This run uses the IHP SG13G2 PDK with a modified .lib file. The gates' delay, capacitance and power values were changed, so the results differ from those of the original IHP SG13G2. The other PDK files (.lef, .gds, wire RC) are unchanged.

<file path="src/rtl/instruction_decode_unit.sv">
// Instruction decode stage: fetches from code ROM, reads both operands from data RAM,
// forwards in-flight write-back data into held operands and issues one instruction per pulse.
module instruction_decode_unit #(
   parameter int OP_W       = 16,
   parameter int ADDR_W     = 16,
   parameter int ROM_ADDR_W = 16,
   parameter int ROW_W      = 96,
   parameter logic [OP_W-1:0] RETURN_OP = 16'h0001
) (
   input  logic                     Clock,
   input  logic                     Reset,
   input  logic                     iEnable,
   input  logic [ROM_ADDR_W-1:0]    iInitialIP,
   output logic [ROM_ADDR_W-1:0]    oInstructionAddress,
   input  logic [OP_W+3*ADDR_W-1:0] iInstruction,
   output logic [ADDR_W-1:0]        oRAMReadAddress0,
   output logic [ADDR_W-1:0]        oRAMReadAddress1,
   input  logic [ROW_W-1:0]         iRAMReadData0,
   input  logic [ROW_W-1:0]         iRAMReadData1,
   input  logic                     iRAMWriteEnable,
   input  logic [ADDR_W-1:0]        iRAMWriteAddress,
   input  logic [ROW_W-1:0]         iRAMWriteData,
   input  logic                     iExeBusy,
   input  logic                     iJumpFlag,
   input  logic [ROM_ADDR_W-1:0]    iJumpIp,
   output logic                     oDecodeDone,
   output logic [OP_W-1:0]          oOperation,
   output logic [ADDR_W-1:0]        oDestination,
   output logic [ROW_W-1:0]         oSource0,
   output logic [ROW_W-1:0]         oSource1,
   output logic [ROM_ADDR_W-1:0]    oCurrentIP,
   output logic                     oDone
);

   typedef enum logic [2:0] {IDLE, FETCH, ROM_WAIT, OPERAND_WAIT, ISSUE, HALT} state_t;

   localparam logic [ROM_ADDR_W-1:0] IP_ONE = 1;

   state_t                  state, next_state;
   logic [ROM_ADDR_W-1:0]   ip;
   logic [OP_W-1:0]         op;
   logic [ADDR_W-1:0]       dest, src0, src1;
   logic [ROW_W-1:0]        opnd0, opnd1, fwd_data0, fwd_data1;
   logic                    fwd0, fwd1;
   logic                    issue;
   logic                    wr_hit0, wr_hit1;
   logic [ADDR_W-1:0]       sel0, sel1;

   wire [OP_W-1:0]   ins_op   = iInstruction[OP_W+3*ADDR_W-1:3*ADDR_W];
   wire [ADDR_W-1:0] ins_dest = iInstruction[3*ADDR_W-1:2*ADDR_W];
   wire [ADDR_W-1:0] ins_src1 = iInstruction[2*ADDR_W-1:ADDR_W];
   wire [ADDR_W-1:0] ins_src0 = iInstruction[ADDR_W-1:0];

   // RAM read addresses come straight off the ROM word while it is first valid.
   always_comb begin
      sel0    = (state == ROM_WAIT) ? ins_src0 : src0;
      sel1    = (state == ROM_WAIT) ? ins_src1 : src1;
      wr_hit0 = iRAMWriteEnable && (iRAMWriteAddress == sel0);
      wr_hit1 = iRAMWriteEnable && (iRAMWriteAddress == sel1);
   end

   assign oRAMReadAddress0    = sel0;
   assign oRAMReadAddress1    = sel1;
   assign oInstructionAddress = ip;
   assign oCurrentIP          = ip;

   always_ff @(posedge Clock or negedge Reset) begin
      if (!Reset) state <= IDLE;
      else        state <= next_state;
   end

   always_comb begin
      next_state = state;
      issue      = 1'b0;
      case (state)
         IDLE:         if (iEnable) next_state = FETCH;
         FETCH:        next_state = iJumpFlag ? FETCH : ROM_WAIT;
         ROM_WAIT:     next_state = iJumpFlag ? FETCH : OPERAND_WAIT;
         OPERAND_WAIT: next_state = iJumpFlag ? FETCH : ISSUE;
         ISSUE: begin
            if (iJumpFlag) next_state = FETCH;
            else if (!iExeBusy) begin
               issue      = 1'b1;
               next_state = (op == RETURN_OP) ? HALT : FETCH;
            end
         end
         HALT:         if (iEnable) next_state = FETCH;
         default:      next_state = IDLE;
      endcase
   end

   always_ff @(posedge Clock or negedge Reset) begin
      if (!Reset) begin
         ip           <= '0;
         op           <= '0;
         dest         <= '0;
         src0         <= '0;
         src1         <= '0;
         opnd0        <= '0;
         opnd1        <= '0;
         fwd0         <= 1'b0;
         fwd1         <= 1'b0;
         fwd_data0    <= '0;
         fwd_data1    <= '0;
         oDecodeDone  <= 1'b0;
         oOperation   <= '0;
         oDestination <= '0;
         oSource0     <= '0;
         oSource1     <= '0;
         oDone        <= 1'b0;
      end else begin
         oDecodeDone <= issue;
         case (state)
            IDLE, HALT: begin
               if (iEnable) begin
                  ip    <= iInitialIP;
                  oDone <= 1'b0;
               end
            end
            FETCH: begin
               fwd0 <= 1'b0;
               fwd1 <= 1'b0;
            end
            ROM_WAIT: begin
               op   <= ins_op;
               dest <= ins_dest;
               src0 <= ins_src0;
               src1 <= ins_src1;
               // The RAM returns stale data for a write landing this cycle; remember it.
               if (wr_hit0) begin
                  fwd0      <= 1'b1;
                  fwd_data0 <= iRAMWriteData;
               end
               if (wr_hit1) begin
                  fwd1      <= 1'b1;
                  fwd_data1 <= iRAMWriteData;
               end
            end
            OPERAND_WAIT: begin
               opnd0 <= wr_hit0 ? iRAMWriteData : (fwd0 ? fwd_data0 : iRAMReadData0);
               opnd1 <= wr_hit1 ? iRAMWriteData : (fwd1 ? fwd_data1 : iRAMReadData1);
            end
            ISSUE: begin
               if (wr_hit0) opnd0 <= iRAMWriteData;
               if (wr_hit1) opnd1 <= iRAMWriteData;
               if (issue) begin
                  oOperation   <= op;
                  oDestination <= dest;
                  oSource0     <= wr_hit0 ? iRAMWriteData : opnd0;
                  oSource1     <= wr_hit1 ? iRAMWriteData : opnd1;
                  ip           <= ip + IP_ONE;
                  if (op == RETURN_OP) oDone <= 1'b1;
               end
            end
            default: ;
         endcase
         if (iJumpFlag && (state inside {FETCH, ROM_WAIT, OPERAND_WAIT, ISSUE}))
            ip <= iJumpIp;
      end
   end

endmodule

</file>
<file path="config.mk">
export PLATFORM = ihp-sg13g2
export DESIGN_NAME = instruction_decode_unit
export DESIGN_NICKNAME = d
export VERILOG_FILES = /design/src/rtl/instruction_decode_unit.sv
export SDC_FILE = /design/constraint.sdc
export NUM_CORES = 2
export LEC_CHECK = 0
export BUFFER_PORTS_ARGS = -buffer_cell sg13g2_buf_2
export CORE_MARGIN = 20
export CORE_UTILIZATION = 45
export DETAILED_ROUTE_END_ITERATION = 10
export GPL_ROUTABILITY_DRIVEN = 0
export GPL_TIMING_DRIVEN = 1
export LIB_FILES = /design/modified/sg13g2_stdcell_typ_1p20V_25C.lib
export PLACE_DENSITY = 0.78
export SLEW_MARGIN = 20
export SYNTH_ARGS = -nofsm -noshare
export SYNTH_HDL_FRONTEND = slang
export SYNTH_SLANG_ARGS = --single-unit
</file>
<file path="constraint.sdc">
create_clock -name Clock -period 1.9 [get_ports Clock]
set_input_delay 0.38 -clock Clock [delete_from_list [all_inputs] [get_ports Clock]]
set_output_delay 0.38 -clock Clock [all_outputs]
set_load 0.01 [all_outputs]
</file>
<file path="ihp-sg13g2_excerpts/config.mk">
# From ihp-sg13g2/config.mk (excerpt)
# A value set with ?= is a default, which the design's own settings replace.
export DONT_USE_CELLS += \
sg13g2_lgcp_1 \
sg13g2_sighold \
sg13g2_slgcp_1 \
sg13g2_dfrbp_2
export IO_PLACER_V ?= Metal2
export IO_PLACER_H ?= Metal3
export MIN_ROUTING_LAYER    ?= Metal2
export MAX_ROUTING_LAYER    ?= Metal5
</file>
<file path="ihp-sg13g2_excerpts/tech.lef">
# From ihp-sg13g2/lef/sg13g2_tech.lef (excerpt)
LAYER Metal1
  TYPE ROUTING ;
  DIRECTION HORIZONTAL ;
  PITCH 0.42 ;
  WIDTH 0.16 ;
END Metal1
LAYER Metal2
  TYPE ROUTING ;
  DIRECTION VERTICAL ;
  PITCH 0.48 ;
  WIDTH 0.20 ;
END Metal2
LAYER Metal3
  TYPE ROUTING ;
  DIRECTION HORIZONTAL ;
  PITCH 0.42 ;
  WIDTH 0.20 ;
END Metal3
LAYER Metal4
  TYPE ROUTING ;
  DIRECTION VERTICAL ;
  PITCH 0.48 ;
  WIDTH 0.20 ;
END Metal4
LAYER Metal5
  TYPE ROUTING ;
  DIRECTION HORIZONTAL ;
  PITCH 0.42 ;
  WIDTH 0.20 ;
END Metal5
# From ihp-sg13g2/lef/sg13g2_stdcell.lef (excerpt)
SITE CoreSite
  CLASS CORE ;
  SIZE 0.48 BY 3.78 ;
END CoreSite
</file>
<file path="ihp-sg13g2_excerpts/setRC.tcl">
# From ihp-sg13g2/setRC.tcl (excerpt)
# kohm/um and pF/um, for estimates until the routed wires are extracted.
set_layer_rc -layer Metal2 -resistance 2.53519E-03 -capacitance 1.69121E-04
set_layer_rc -layer Metal3 -resistance 1.54329E-03 -capacitance 1.82832E-04
set_layer_rc -layer Metal4 -resistance 6.31424E-04 -capacitance 1.66454E-04
set_layer_rc -layer Metal5 -resistance 6.84051E-04 -capacitance 8.57431E-05
set_wire_rc -signal -resistance 2.07259E-03 -capacitance 1.73072E-04
set_wire_rc -clock -resistance 2.48603E-03 -capacitance 1.44812E-04
</file>
<file path="ihp-sg13g2_excerpts/modified/cells.lib">
/* modified .lib: these are not the original PDK's values */
/* An excerpt, not the whole library; the values are the modified ones that the flow read. Cells:
   for some kinds of gate, the type with the most total area after synthesis. It also covers part of
   the worst setup path after layout. Some of that path's arcs have their delay table, with only the
   index points near the path's slews and loads. Of an arc's conditions, only those that set its
   delay on the path are kept. Further tables are examples, with their first few index points only.
   Other cells, attributes and tables are omitted. */
/* /design/modified/sg13g2_stdcell_typ_1p20V_25C.lib (modified) */
library (sg13g2_stdcell_typ_1p20V_25C) {
  delay_model : table_lookup;
  capacitive_load_unit (1,pf);
  leakage_power_unit : "1pW";
  time_unit : "1ns";
  voltage_unit : "1V";
  nom_voltage : 1.2;
  power_lut_template (POWER_7x7ds1) {
    variable_1 : input_transition_time;
    variable_2 : total_output_net_capacitance;
  }
  lu_table_template (TIMING_DELAY_7x7ds1) {
    variable_1 : input_net_transition;
    variable_2 : total_output_net_capacitance;
  }
  power_lut_template (passive_POWER_7x1ds1) {
    variable_1 : input_transition_time;
  }
  cell (sg13g2_a221oi_1) {
    area : 14.5152;
    cell_leakage_power : 208.37;
    pin (Y) {
      direction : "output";
      function : "!((A1*A2)+(B1*B2)+C1)";
      max_capacitance : 0.3;
      timing () {
        related_pin : "A2";
        timing_sense : negative_unate;
        timing_type : combinational;
        when : "(A1 * !B1 * !B2 * !C1)";
        cell_fall (TIMING_DELAY_7x7ds1) {
          index_1 ("0.0966, 0.174, 0.3294");
          index_2 ("0.001, 0.0234");
          values ( \
            "0.067179, 0.146422", \
            "0.0851762, 0.171817", \
            "0.112295, 0.214505" \
          );
        }
      }
      internal_power () {
        related_pin : "C1";
        rise_power (POWER_7x7ds1) {
          index_1 ("0.0186, 0.0966");
          index_2 ("0.001, 0.0234, 0.039");
          values ( \
            "0.00360437, 0.00390657, 0.00390758", \
            "0.00346579, 0.00367544, 0.00370889" \
          );
        }
      }
    }
    pin (A1) {
      direction : "input";
      capacitance : 0.0026699;
      rise_capacitance : 0.00264712;
      fall_capacitance : 0.00269266;
    }
    pin (A2) {
      direction : "input";
      capacitance : 0.00270222;
      rise_capacitance : 0.00274568;
      fall_capacitance : 0.00265877;
    }
    pin (B1) {
      direction : "input";
      capacitance : 0.00263208;
      rise_capacitance : 0.00262459;
      fall_capacitance : 0.00263956;
    }
    pin (B2) {
      direction : "input";
      capacitance : 0.00271853;
      rise_capacitance : 0.00277672;
      fall_capacitance : 0.00266035;
    }
    pin (C1) {
      direction : "input";
      capacitance : 0.00257031;
      rise_capacitance : 0.00264003;
      fall_capacitance : 0.00250059;
    }
  }
  cell (sg13g2_and3_1) {
    area : 12.7008;
    cell_leakage_power : 173.061;
    pin (X) {
      direction : "output";
      function : "(A*B*C)";
      max_capacitance : 0.3;
      timing () {
        related_pin : "A";
        timing_sense : positive_unate;
        timing_type : combinational;
        cell_rise (TIMING_DELAY_7x7ds1) {
          index_1 ("0.0186, 0.0966, 0.174");
          index_2 ("0.001, 0.0234, 0.039");
          values ( \
            "0.0593343, 0.109235, 0.138251", \
            "0.080322, 0.13056, 0.159766", \
            "0.0956003, 0.146851, 0.176071" \
          );
        }
      }
    }
    pin (A) {
      direction : "input";
      capacitance : 0.00197786;
      rise_capacitance : 0.00197231;
      fall_capacitance : 0.00198341;
    }
    pin (B) {
      direction : "input";
      capacitance : 0.00196124;
      rise_capacitance : 0.00199409;
      fall_capacitance : 0.00192839;
    }
    pin (C) {
      direction : "input";
      capacitance : 0.00196753;
      rise_capacitance : 0.00200976;
      fall_capacitance : 0.00192531;
    }
  }
  cell (sg13g2_buf_1) {
    area : 7.2576;
    cell_leakage_power : 95.9758;
    pin (X) {
      direction : "output";
      function : "A";
      max_capacitance : 0.3;
      timing () {
        related_pin : "A";
        timing_sense : positive_unate;
        timing_type : combinational;
        cell_rise (TIMING_DELAY_7x7ds1) {
          index_1 ("0.0186, 0.0966, 0.174, 0.3294");
          index_2 ("0.0234, 0.039, 0.0648");
          values ( \
            "0.103784, 0.143002, 0.207737", \
            "0.134305, 0.173588, 0.238221", \
            "0.153701, 0.192909, 0.257651", \
            "0.182434, 0.221567, 0.286017" \
          );
        }
      }
    }
    pin (A) {
      direction : "input";
      capacitance : 0.00183335;
      rise_capacitance : 0.00185711;
      fall_capacitance : 0.00180958;
    }
  }
  cell (sg13g2_dfrbpq_1) {
    area : 48.9888;
    cell_leakage_power : 541.147;
    pin (Q) {
      direction : "output";
      function : "IQ";
      max_capacitance : 0.3;
      timing () {
        related_pin : "CLK";
        timing_sense : non_unate;
        timing_type : rising_edge;
        cell_fall (TIMING_DELAY_7x7ds1) {
          index_1 ("0.0186, 0.0966, 0.174");
          index_2 ("0.001, 0.0234");
          values ( \
            "0.104914, 0.1422", \
            "0.130488, 0.16786", \
            "0.14768, 0.185033" \
          );
        }
      }
    }
    pin (CLK) {
      direction : "input";
      capacitance : 0.00238192;
      rise_capacitance : 0.00255364;
      fall_capacitance : 0.00218159;
      internal_power () {
        rise_power (passive_POWER_7x1ds1) {
          index_1 ("0.0186, 0.0966, 0.174");
          values ( \
            "0.00618621, 0.00596988, 0.00598466" \
          );
        }
      }
    }
    pin (D) {
      direction : "input";
      capacitance : 0.00122087;
      rise_capacitance : 0.0012122;
      fall_capacitance : 0.00122956;
    }
    pin (RESET_B) {
      direction : "input";
      capacitance : 0.00437453;
      rise_capacitance : 0.00438307;
      fall_capacitance : 0.00436741;
    }
    ff (IQ,IQN) {
      clear : "RESET_B'";
      clocked_on : "CLK";
      next_state : "D";
    }
  }
  cell (sg13g2_inv_1) {
    area : 5.4432;
    cell_leakage_power : 57.3329;
    pin (Y) {
      direction : "output";
      function : "!(A)";
      max_capacitance : 0.3;
      timing () {
        related_pin : "A";
        timing_sense : negative_unate;
        timing_type : combinational;
        cell_rise (TIMING_DELAY_7x7ds1) {
          index_1 ("0.0186, 0.0966");
          index_2 ("0.001, 0.0234, 0.039");
          values ( \
            "0.0164518, 0.0679175, 0.10251", \
            "0.0318667, 0.101903, 0.137874" \
          );
        }
      }
    }
    pin (A) {
      direction : "input";
      capacitance : 0.00306817;
      rise_capacitance : 0.00312354;
      fall_capacitance : 0.00301281;
    }
  }
  cell (sg13g2_mux2_1) {
    area : 18.144;
    cell_leakage_power : 293.143;
    pin (X) {
      direction : "output";
      function : "(!S*A0)+(S*A1)";
      max_capacitance : 0.3;
      timing () {
        related_pin : "A0";
        timing_sense : positive_unate;
        timing_type : combinational;
        cell_rise (TIMING_DELAY_7x7ds1) {
          index_1 ("0.0186, 0.0966, 0.174");
          index_2 ("0.001, 0.0234");
          values ( \
            "0.0443246, 0.0839456", \
            "0.0642493, 0.104057", \
            "0.0778078, 0.118117" \
          );
        }
      }
      internal_power () {
        related_pin : "S";
        rise_power (POWER_7x7ds1) {
          index_1 ("0.0186, 0.0966, 0.174");
          index_2 ("0.001, 0.0234");
          values ( \
            "0.0087137, 0.00907908", \
            "0.00862601, 0.00897286", \
            "0.00859606, 0.00887494" \
          );
        }
      }
    }
    pin (A0) {
      direction : "input";
      capacitance : 0.00258591;
      rise_capacitance : 0.0026254;
      fall_capacitance : 0.00254641;
    }
    pin (A1) {
      direction : "input";
      capacitance : 0.00268269;
      rise_capacitance : 0.00272202;
      fall_capacitance : 0.00264336;
    }
    pin (S) {
      direction : "input";
      capacitance : 0.00469679;
      rise_capacitance : 0.00473983;
      fall_capacitance : 0.00465375;
    }
  }
  cell (sg13g2_nand3_1) {
    area : 9.072;
    cell_leakage_power : 84.5693;
    pin (Y) {
      direction : "output";
      function : "!(A*B*C)";
      max_capacitance : 0.3;
      timing () {
        related_pin : "C";
        timing_sense : negative_unate;
        timing_type : combinational;
        cell_fall (TIMING_DELAY_7x7ds1) {
          index_1 ("0.0186, 0.0966");
          index_2 ("0.001, 0.0234");
          values ( \
            "0.0325761, 0.109732", \
            "0.047249, 0.127545" \
          );
        }
      }
    }
    pin (A) {
      direction : "input";
      capacitance : 0.00241901;
      rise_capacitance : 0.00244922;
      fall_capacitance : 0.00238879;
    }
    pin (B) {
      direction : "input";
      capacitance : 0.00252797;
      rise_capacitance : 0.00261652;
      fall_capacitance : 0.00243942;
    }
    pin (C) {
      direction : "input";
      capacitance : 0.0025025;
      rise_capacitance : 0.00260421;
      fall_capacitance : 0.0024008;
    }
  }
  cell (sg13g2_nor3_1) {
    area : 9.072;
    cell_leakage_power : 109.347;
    pin (Y) {
      direction : "output";
      function : "!(A+B+C)";
      max_capacitance : 0.3;
      timing () {
        related_pin : "B";
        timing_sense : negative_unate;
        timing_type : combinational;
        cell_rise (TIMING_DELAY_7x7ds1) {
          index_1 ("0.0186, 0.0966");
          index_2 ("0.001, 0.0234");
          values ( \
            "0.0748952, 0.283673", \
            "0.101307, 0.313839" \
          );
        }
      }
    }
    pin (A) {
      direction : "input";
      capacitance : 0.00267977;
      rise_capacitance : 0.00264342;
      fall_capacitance : 0.00271612;
    }
    pin (B) {
      direction : "input";
      capacitance : 0.00268981;
      rise_capacitance : 0.00268126;
      fall_capacitance : 0.00269837;
    }
    pin (C) {
      direction : "input";
      capacitance : 0.0025799;
      rise_capacitance : 0.0026488;
      fall_capacitance : 0.00251099;
    }
  }
  cell (sg13g2_o21ai_1) {
    area : 9.072;
    cell_leakage_power : 75.984;
    pin (Y) {
      direction : "output";
      function : "!((A1+A2)*B1)";
      max_capacitance : 0.3;
      timing () {
        related_pin : "B1";
        timing_sense : negative_unate;
        timing_type : combinational;
        when : "(!A1 * A2)";
        cell_rise (TIMING_DELAY_7x7ds1) {
          index_1 ("0.0186, 0.0966, 0.174");
          index_2 ("0.001, 0.0234");
          values ( \
            "0.025425, 0.100747", \
            "0.0484922, 0.142838", \
            "0.0606369, 0.177947" \
          );
        }
      }
    }
    pin (A1) {
      direction : "input";
      capacitance : 0.0034727;
      rise_capacitance : 0.00356811;
      fall_capacitance : 0.00337729;
    }
    pin (A2) {
      direction : "input";
      capacitance : 0.00344082;
      rise_capacitance : 0.00363337;
      fall_capacitance : 0.00324827;
    }
    pin (B1) {
      direction : "input";
      capacitance : 0.00330592;
      rise_capacitance : 0.00339861;
      fall_capacitance : 0.00321323;
    }
  }
  cell (sg13g2_or2_1) {
    area : 9.072;
    cell_leakage_power : 117.193;
    pin (X) {
      direction : "output";
      function : "(A+B)";
      max_capacitance : 0.3;
    }
    pin (A) {
      direction : "input";
      capacitance : 0.002765;
      rise_capacitance : 0.00275442;
      fall_capacitance : 0.00277557;
    }
    pin (B) {
      direction : "input";
      capacitance : 0.00257277;
      rise_capacitance : 0.00263084;
      fall_capacitance : 0.0025147;
    }
  }
  cell (sg13g2_or2_2) {
    area : 10.8864;
    pin (X) {
      direction : "output";
      function : "(A+B)";
      max_capacitance : 0.6;
      timing () {
        related_pin : "B";
        timing_sense : positive_unate;
        timing_type : combinational;
        cell_fall (TIMING_DELAY_7x7ds1) {
          index_1 ("0.0186, 0.0966, 0.174");
          index_2 ("0.0468, 0.078");
          values ( \
            "0.156154, 0.186554", \
            "0.184162, 0.214812", \
            "0.207952, 0.238801" \
          );
        }
      }
    }
    pin (A) {
      direction : "input";
      capacitance : 0.00275082;
      rise_capacitance : 0.00273769;
      fall_capacitance : 0.00276396;
    }
    pin (B) {
      direction : "input";
      capacitance : 0.00255767;
      rise_capacitance : 0.00261635;
      fall_capacitance : 0.00249897;
    }
  }
  cell (sg13g2_xor2_1) {
    area : 14.5152;
    cell_leakage_power : 131.22;
    pin (X) {
      direction : "output";
      function : "(A^B)";
      max_capacitance : 0.3;
      timing () {
        related_pin : "A";
        timing_sense : non_unate;
        timing_type : combinational;
        cell_rise (TIMING_DELAY_7x7ds1) {
          index_1 ("0.0186, 0.0966, 0.174");
          index_2 ("0.001, 0.0234");
          values ( \
            "0.0534408, 0.173507", \
            "0.079479, 0.203628", \
            "0.0954135, 0.228983" \
          );
        }
      }
    }
    pin (A) {
      direction : "input";
      capacitance : 0.00459622;
      rise_capacitance : 0.00465092;
      fall_capacitance : 0.0045415;
    }
    pin (B) {
      direction : "input";
      capacitance : 0.00410849;
      rise_capacitance : 0.00417342;
      fall_capacitance : 0.00404356;
    }
  }
}
</file>
Results with the modified .lib:
## Cells and area after synthesis, for the excerpt's cell types

Instances and area:

| cell type | count | area of all instances (µm²) |
|---|---|---|
| dfrbpq_1 | 695 | 34,047.2 |
| mux2_1 | 461 | 8,364.4 |
| a221oi_1 | 206 | 2,990.1 |
| nand3_1 | 307 | 2,785.1 |
| buf_1 | 265 | 1,923.3 |
| inv_1 | 331 | 1,801.7 |
| nor3_1 | 197 | 1,787.2 |
| o21ai_1 | 152 | 1,378.9 |
| xor2_1 | 18 | 261.3 |
| and3_1 | 8 | 101.6 |
| or2_1 | 7 | 63.5 |
| types not in the excerpt (26) | 748 | 7,779.3 |
| all cells | 3,395 | 63,283.6 |

## Cell delays on the worst setup path of the routed design

With extracted wires. A load is pins plus wire; the timer also models wire resistance, so a delay can differ from the table's value at that load.

- Path kind: reg-to-reg
- Clock arrival at the launching flip-flop: 0.2817 ns

Arc by arc:

| cell type | arc | edge in and out | wire delay to the input (ns) | input transition (ns) | fanout | output load (pF) | arc delay (ns) | arrival at the output (ns) |
|---|---|---|---|---|---|---|---|---|
| dfrbpq_1 | CLK->Q | rise->fall | 0.0000 | 0.0250 | 4 | 0.0190 | 0.1368 | 0.4185 |
| or2_2 | B->X | fall->fall | 0.0003 | 0.0450 | 8 | 0.0572 | 0.1749 | 0.5937 |
| nor2_1 | B->Y | fall->rise | 0.0016 | 0.0892 | 3 | 0.0128 | 0.1386 | 0.7338 |
| buf_4 | A->X | rise->rise | 0.0001 | 0.1342 | 8 | 0.0402 | 0.1435 | 0.8774 |
| nand4_1 | A->Y | rise->fall | 0.0012 | 0.0525 | 1 | 0.0050 | 0.0573 | 0.9359 |
| o21ai_1 | B1->Y | fall->rise | 0.0000 | 0.0556 | 1 | 0.0052 | 0.0522 | 0.9882 |
| buf_2 | A->X | rise->rise | 0.0001 | 0.0866 | 4 | 0.0230 | 0.1102 | 1.0984 |
| nand3_1 | C->Y | rise->fall | 0.0008 | 0.0522 | 1 | 0.0071 | 0.0602 | 1.1594 |
| nor3_1 | B->Y | fall->rise | 0.0001 | 0.0509 | 1 | 0.0029 | 0.1040 | 1.2635 |
| buf_2 | A->X | rise->rise | 0.0000 | 0.0898 | 4 | 0.0583 | 0.1591 | 1.4226 |
| buf_1 | A->X | rise->rise | 0.0013 | 0.1128 | 7 | 0.0617 | 0.2324 | 1.6563 |
| buf_1 | A->X | rise->rise | 0.0046 | 0.2300 | 7 | 0.0344 | 0.1914 | 1.8523 |
| a221oi_1 | A2->Y | rise->fall | 0.0003 | 0.1320 | 1 | 0.0041 | 0.0869 | 1.9396 |

- Data arrival time: 1.9396 ns
- Required time: 2.0951 ns
- Path slack: 0.1555 ns

Results with the modified .lib:
==> results by stage <==
STA:
- At the pin with the least slew margin, the transition time is 0.348 ns.
- The number of max-fanout violations in the final report is 1.
- Static timing analysis puts the maximum clock frequency at 573 MHz.
- Setup repair after global routing could not meet its margin everywhere.
- In the final timing run, aggregate negative setup slack is 0 ns.
- The worst path uses 91.8% of the clock period.
- The final critical path time including I/O delays and setup is 1.74 ns.
- Clock skew on the completed layout was measured at 0.0622 ns.
- In this run the tightest slew margin relative to its limit is 86.1%.
- Setup violations remaining at the end of the flow were counted as 0.
- The total count of hold-check failures in the final report was 0.
- The count of final max-slew check failures is 0.

Synth:
- Among all flip-flop cells after synthesis, the most frequent one is sg13g2_dfrbpq_1.
- The sequential share of the synthesized area is 53.8%.
- Counting every net in the synthesized netlist gives 3,801.
- The netlist area before placement is 63,300 um2.
- The gate count of the mapped netlist is 3,395.
- The number of synthesized register bits is 695.
- The yosys synthesis warning count is 1.
- The distinct cell type count after synthesis is 37.
- The average instance area after synthesis is 18.6 um2.

Power and ir drop:
- Combinational cells account for 26.8% of the total power.
- In this run switching power makes up 30.2% of total power.
- The static leakage power is 4100 nW.
- For this design the total switching power over the nets is 11.4 mW.
- The share of power burned in registers is 42.8%.
- The post-route total power is 37.7 mW.
- VDD sags by at most 14.9 mV.
- The total power per unit cell area is 499 nW/um2.
- The internal power of the cells is 26.3 mW.
- The share of total power dissipated in the clock network is 30.5%.

Route:
- After detailed routing, the number of vias per cell comes to 6.70.
- After the first detailed-routing iteration, the DRC count stood at 2,091.
- The total via count after detailed routing is 29.8k.
- After detailed routing, the average wire length per cell comes to 38.1 um.
- The post-route antenna net violation count is 0.
- The detailed-routing iteration count for the pre-antenna-repair pass is 5.
- For this run, design rule violations remaining after detail routing come to 0.
- After detailed routing, the total wire length is 169,000 um.

Clocking:
- Clock tree synthesis found a total of 695 sinks.
- The clock tree from TritonCTS is built.
- The longest clock path from root to sink contains 3 buffers.
- In this run the clock root is driven by a sg13g2_buf_16.
- The clock latency on the worst-skew pair is 0.33 ns.
- Clock-pin slew was measured on the worst setup and hold paths at 0.03 ns.
- In this run the number of H-tree levels came out at 4.
- Buffers inserted during clock tree synthesis total 104.

Final layout:
- In the final design database the tool counted 4,848 nets.
- The number of antenna diodes in the final layout is 0.
- The area added between synthesis and finish is 19.6%.
- The fraction of final layout cells sized beyond drive strength 1 is 21.7%.

Worst setup path:
- The worst setup path is captured at a flop.
- The cell with the largest stage delay on the worst path is sg13g2_buf_1.
- Along the worst path, the maximum fanout reaches 8.
- The critical path startpoint category is a flop.
- The worst endpoint required time is 2.10 ns.
- The highest cell delay on the worst timing path is 0.23 ns.
- The number of cells on the worst reg-to-reg path is 12.
- The buffers plus inverters on the worst setup path is 5.
- The worst-case register-to-register setup slack is 0.16 ns.
- The type of the worst setup path is flop to flop.
- In this design, the largest share of critical-path delay is due to buffers and inverters.
- Walking the worst path, the cells encountered are or2_2 > nor2_1 > buf_4 > nand4_1 > o21ai_1 > buf_2 > nand3_1 > nor3_1 > buf_2 > buf_1 > buf_1 > a221oi_1.
- The cell count along the critical path is 12.
- At the worst endpoint, the arrival time is 1.94 ns.

GRT:
- Global routing used 12.3% of the available tracks.
- The aggregate global routing overflow is 0.
- The initial antenna violation count is 0.
- Entering global routing, the biggest net connects 17 pins.
- The via count of the first global-routing pass is 30.1k.
- The first global-routing pass estimated 242,000 um of wire.

Floorplan:
- The number of ports placed on the die boundary is 696.
- The row count is 98.
- The area of the die is 172,000 um2.
- In this run the vertical extent of the chip is 415 um.
- The initial standard-cell utilization of the core is 45.6%.
- In this run the standard cell core region covers 139,000 um2.
- The width of the die is 415 um.
- The flow inserted 0 tap cells.

Status:
- The final reports fail on fanout limit.
- The run finished, with violations left.

Worst hold path:
- The hold-critical path depth is 2.
- The worst hold-check path type is flop to flop.

Placement:
- Summed over all nets, the half-perimeter wirelength after detailed placement is 136,000 um.
- The quantity of I/O buffers inserted on ports is 695.

Run:
- Across the run, the number of max-cap violations was 0.
[final timing paths]
path	start	endpoint
setup / recovery	state[0]$_DFFE_PN0P_	opnd0[83]$_DFFE_PN0P_
hold / removal	opnd0[17]$_DFFE_PN0P_	oSource0[17]$_DFFE_PN0P_
min in group asynchronous	Reset	opnd0[76]$_DFFE_PN0P_
max in group asynchronous	Reset	fwd_data1[93]$_DFFE_PN0P_
setup reg to reg	state[0]$_DFFE_PN0P_	opnd0[83]$_DFFE_PN0P_
hold reg to reg	opnd0[17]$_DFFE_PN0P_	oSource0[17]$_DFFE_PN0P_
[kinds of logic (layout without fill, tap and decap cells)]
group	Yosys count	count (layout)	share of synthesized area, %
and+or+nand+nor	949	949	13.2
buffers and inverters	749	1804	9.94
DFF	695	695	53.8
AOI/OAI and AO/OA	511	511	9.20
muxes	461	461	13.2
xor gates and xnor gates	30	30	0.688
[cell type report]
class                   count  area [um2]
fillers                  7150       63000
clock buffers             114        5130
inverters                 333        1820
flip-flops and latches    695       34000
multi-input cells        1951       23000
repair buffers           1357       11700
[per-stage QoR]
stage / cells / utilization [%] / hold WS [ns] / instance area, um2 / worst slack (ns)
floorplan: 3395 / - / 0.174 / 63300 / 0.392
global placement: 4292 / 50.4 / 0.178 / 69800 / -0.197
CTS: 4408 / 54.1 / 0.145 / 75000 / 0.0333
finish: 4450 / 54.6 / 0.185 / 75700 / 0.155
global route: 4450 / 54.6 / 0.000674 / 75700 / -0.0374
detailed placement: 4294 / 50.4 / 0.181 / 69900 / -0.303
[registers in the layout, summed over array words and instances (netlist names)]
register and flops:
oDecodeDone 1, dest 16, fwd0 1, oCurrentIP 16
src0 16, fwd_data1 96, src1 16, oSource1 96
fwd1 1, opnd1 96, opnd0 96, fwd_data0 96
state 3, oOperation 16, oDestination 16, oDone 1
oSource0 96, op 16
[synthesized netlist by cell type, types with 2 or more instances]
| cell type | count | area, um2 |
|---|---|---|
| sg13g2_or3_1 | 2 | 25.4 |
| sg13g2_buf_2 | 45 | 408 |
| sg13g2_or2_1 | 7 | 63.5 |
| sg13g2_a22oi_1 | 22 | 239 |
| sg13g2_xnor2_1 | 12 | 174 |
| sg13g2_xor2_1 | 18 | 261 |
| sg13g2_nand4_1 | 17 | 185 |
| sg13g2_a21oi_1 | 124 | 1120 |
| sg13g2_a221oi_1 | 206 | 2990 |
| sg13g2_nand2b_1 | 103 | 934 |
| sg13g2_nor4_1 | 8 | 87.1 |
| sg13g2_dfrbpq_1 | 695 | 34000 |
| sg13g2_inv_2 | 2 | 14.5 |
| sg13g2_nand2_1 | 146 | 1060 |
| sg13g2_a21o_1 | 5 | 63.5 |
| sg13g2_buf_16 | 6 | 272 |
| sg13g2_buf_4 | 54 | 784 |
| sg13g2_mux2_1 | 461 | 8360 |
| sg13g2_inv_1 | 331 | 1800 |
| sg13g2_buf_8 | 46 | 1090 |
| sg13g2_nand3b_1 | 3 | 38.1 |
| sg13g2_and2_1 | 7 | 63.5 |
| sg13g2_nand3_1 | 307 | 2790 |
| sg13g2_buf_1 | 265 | 1920 |
| sg13g2_nor3_1 | 197 | 1790 |
| sg13g2_nor4_2 | 2 | 43.5 |
| sg13g2_nor2_1 | 110 | 798 |
| sg13g2_nor2b_1 | 19 | 172 |
| sg13g2_o21ai_1 | 152 | 1380 |
| sg13g2_and4_1 | 7 | 102 |
| sg13g2_a21oi_2 | 2 | 29.0 |
| sg13g2_and3_1 | 8 | 102 |
| sg13g2_nor2_2 | 2 | 21.8 |
[placed cells by master, fill, tap and decap left out, drive strengths merged]
cell type and n:
a22oi 22, nand3 307, nor2 112, dfrbpq 695, or4 1, xor2 18
o21ai 152, nand4 17, or2 7, and4 7, nand2b 103, nand3b 3
and3 8, a21o 5, inv 333, a21oi 126, nor4 10, buf 1438
xnor2 12, a221oi 206, nand2 147, mux2 461, and2 7, dlygate4sd3 33
nor2b 20, or3 2, nor3 198
[power by group through the flow]
stage	clock network [mW]	logic, mW	registers, mW
3_3_place_gp	0	9.56	16.1
3_5_place_dp	0	9.83	16.1
2_1_floorplan	0	5.53	15.9
5_1_grt	12.1	11.1	16.4
6_report	11.5	10.1	16.1
4_1_cts	11.5	9.91	16.1
[worst reg2reg max path, stage by stage, from the launching register on]
cell and delay, ns:
sg13g2_dfrbpq_1 0.14, sg13g2_or2_2 0.18, sg13g2_nor2_1 0.14, sg13g2_buf_4 0.14
sg13g2_nand4_1 0.06, sg13g2_o21ai_1 0.05, sg13g2_buf_2 0.11, sg13g2_nand3_1 0.06
sg13g2_nor3_1 0.10, sg13g2_buf_2 0.16, sg13g2_buf_1 0.23, sg13g2_buf_1 0.20
sg13g2_a221oi_1 0.09
[repair_timing]
| item | in CTS | in global routing |
|---|---|---|
| setup buffers | 0 | 9 |
| hold buffers | 0 | 33 |
| pin swaps | 0 | 4 |
| endpoints found under the hold margin | 0 | 80 |
| setup endpoints to repair | 11 | 59 |
| gates resized for setup | 6 | 15 |
| gates cloned | 0 | 0 |
[layer usage]
layer	part of all wire (%)	wire length [um]	up-vias	track usage (%)
Metal5	0.16	269	-	0.0138
Metal4	5.1	8690	25	0.374
Metal3	47	79000	1165	20.7
Metal2	48	81500	14300	28.8
Metal1	-	-	14400	-
No activity file was read; power rests on OpenSTA's default activity.
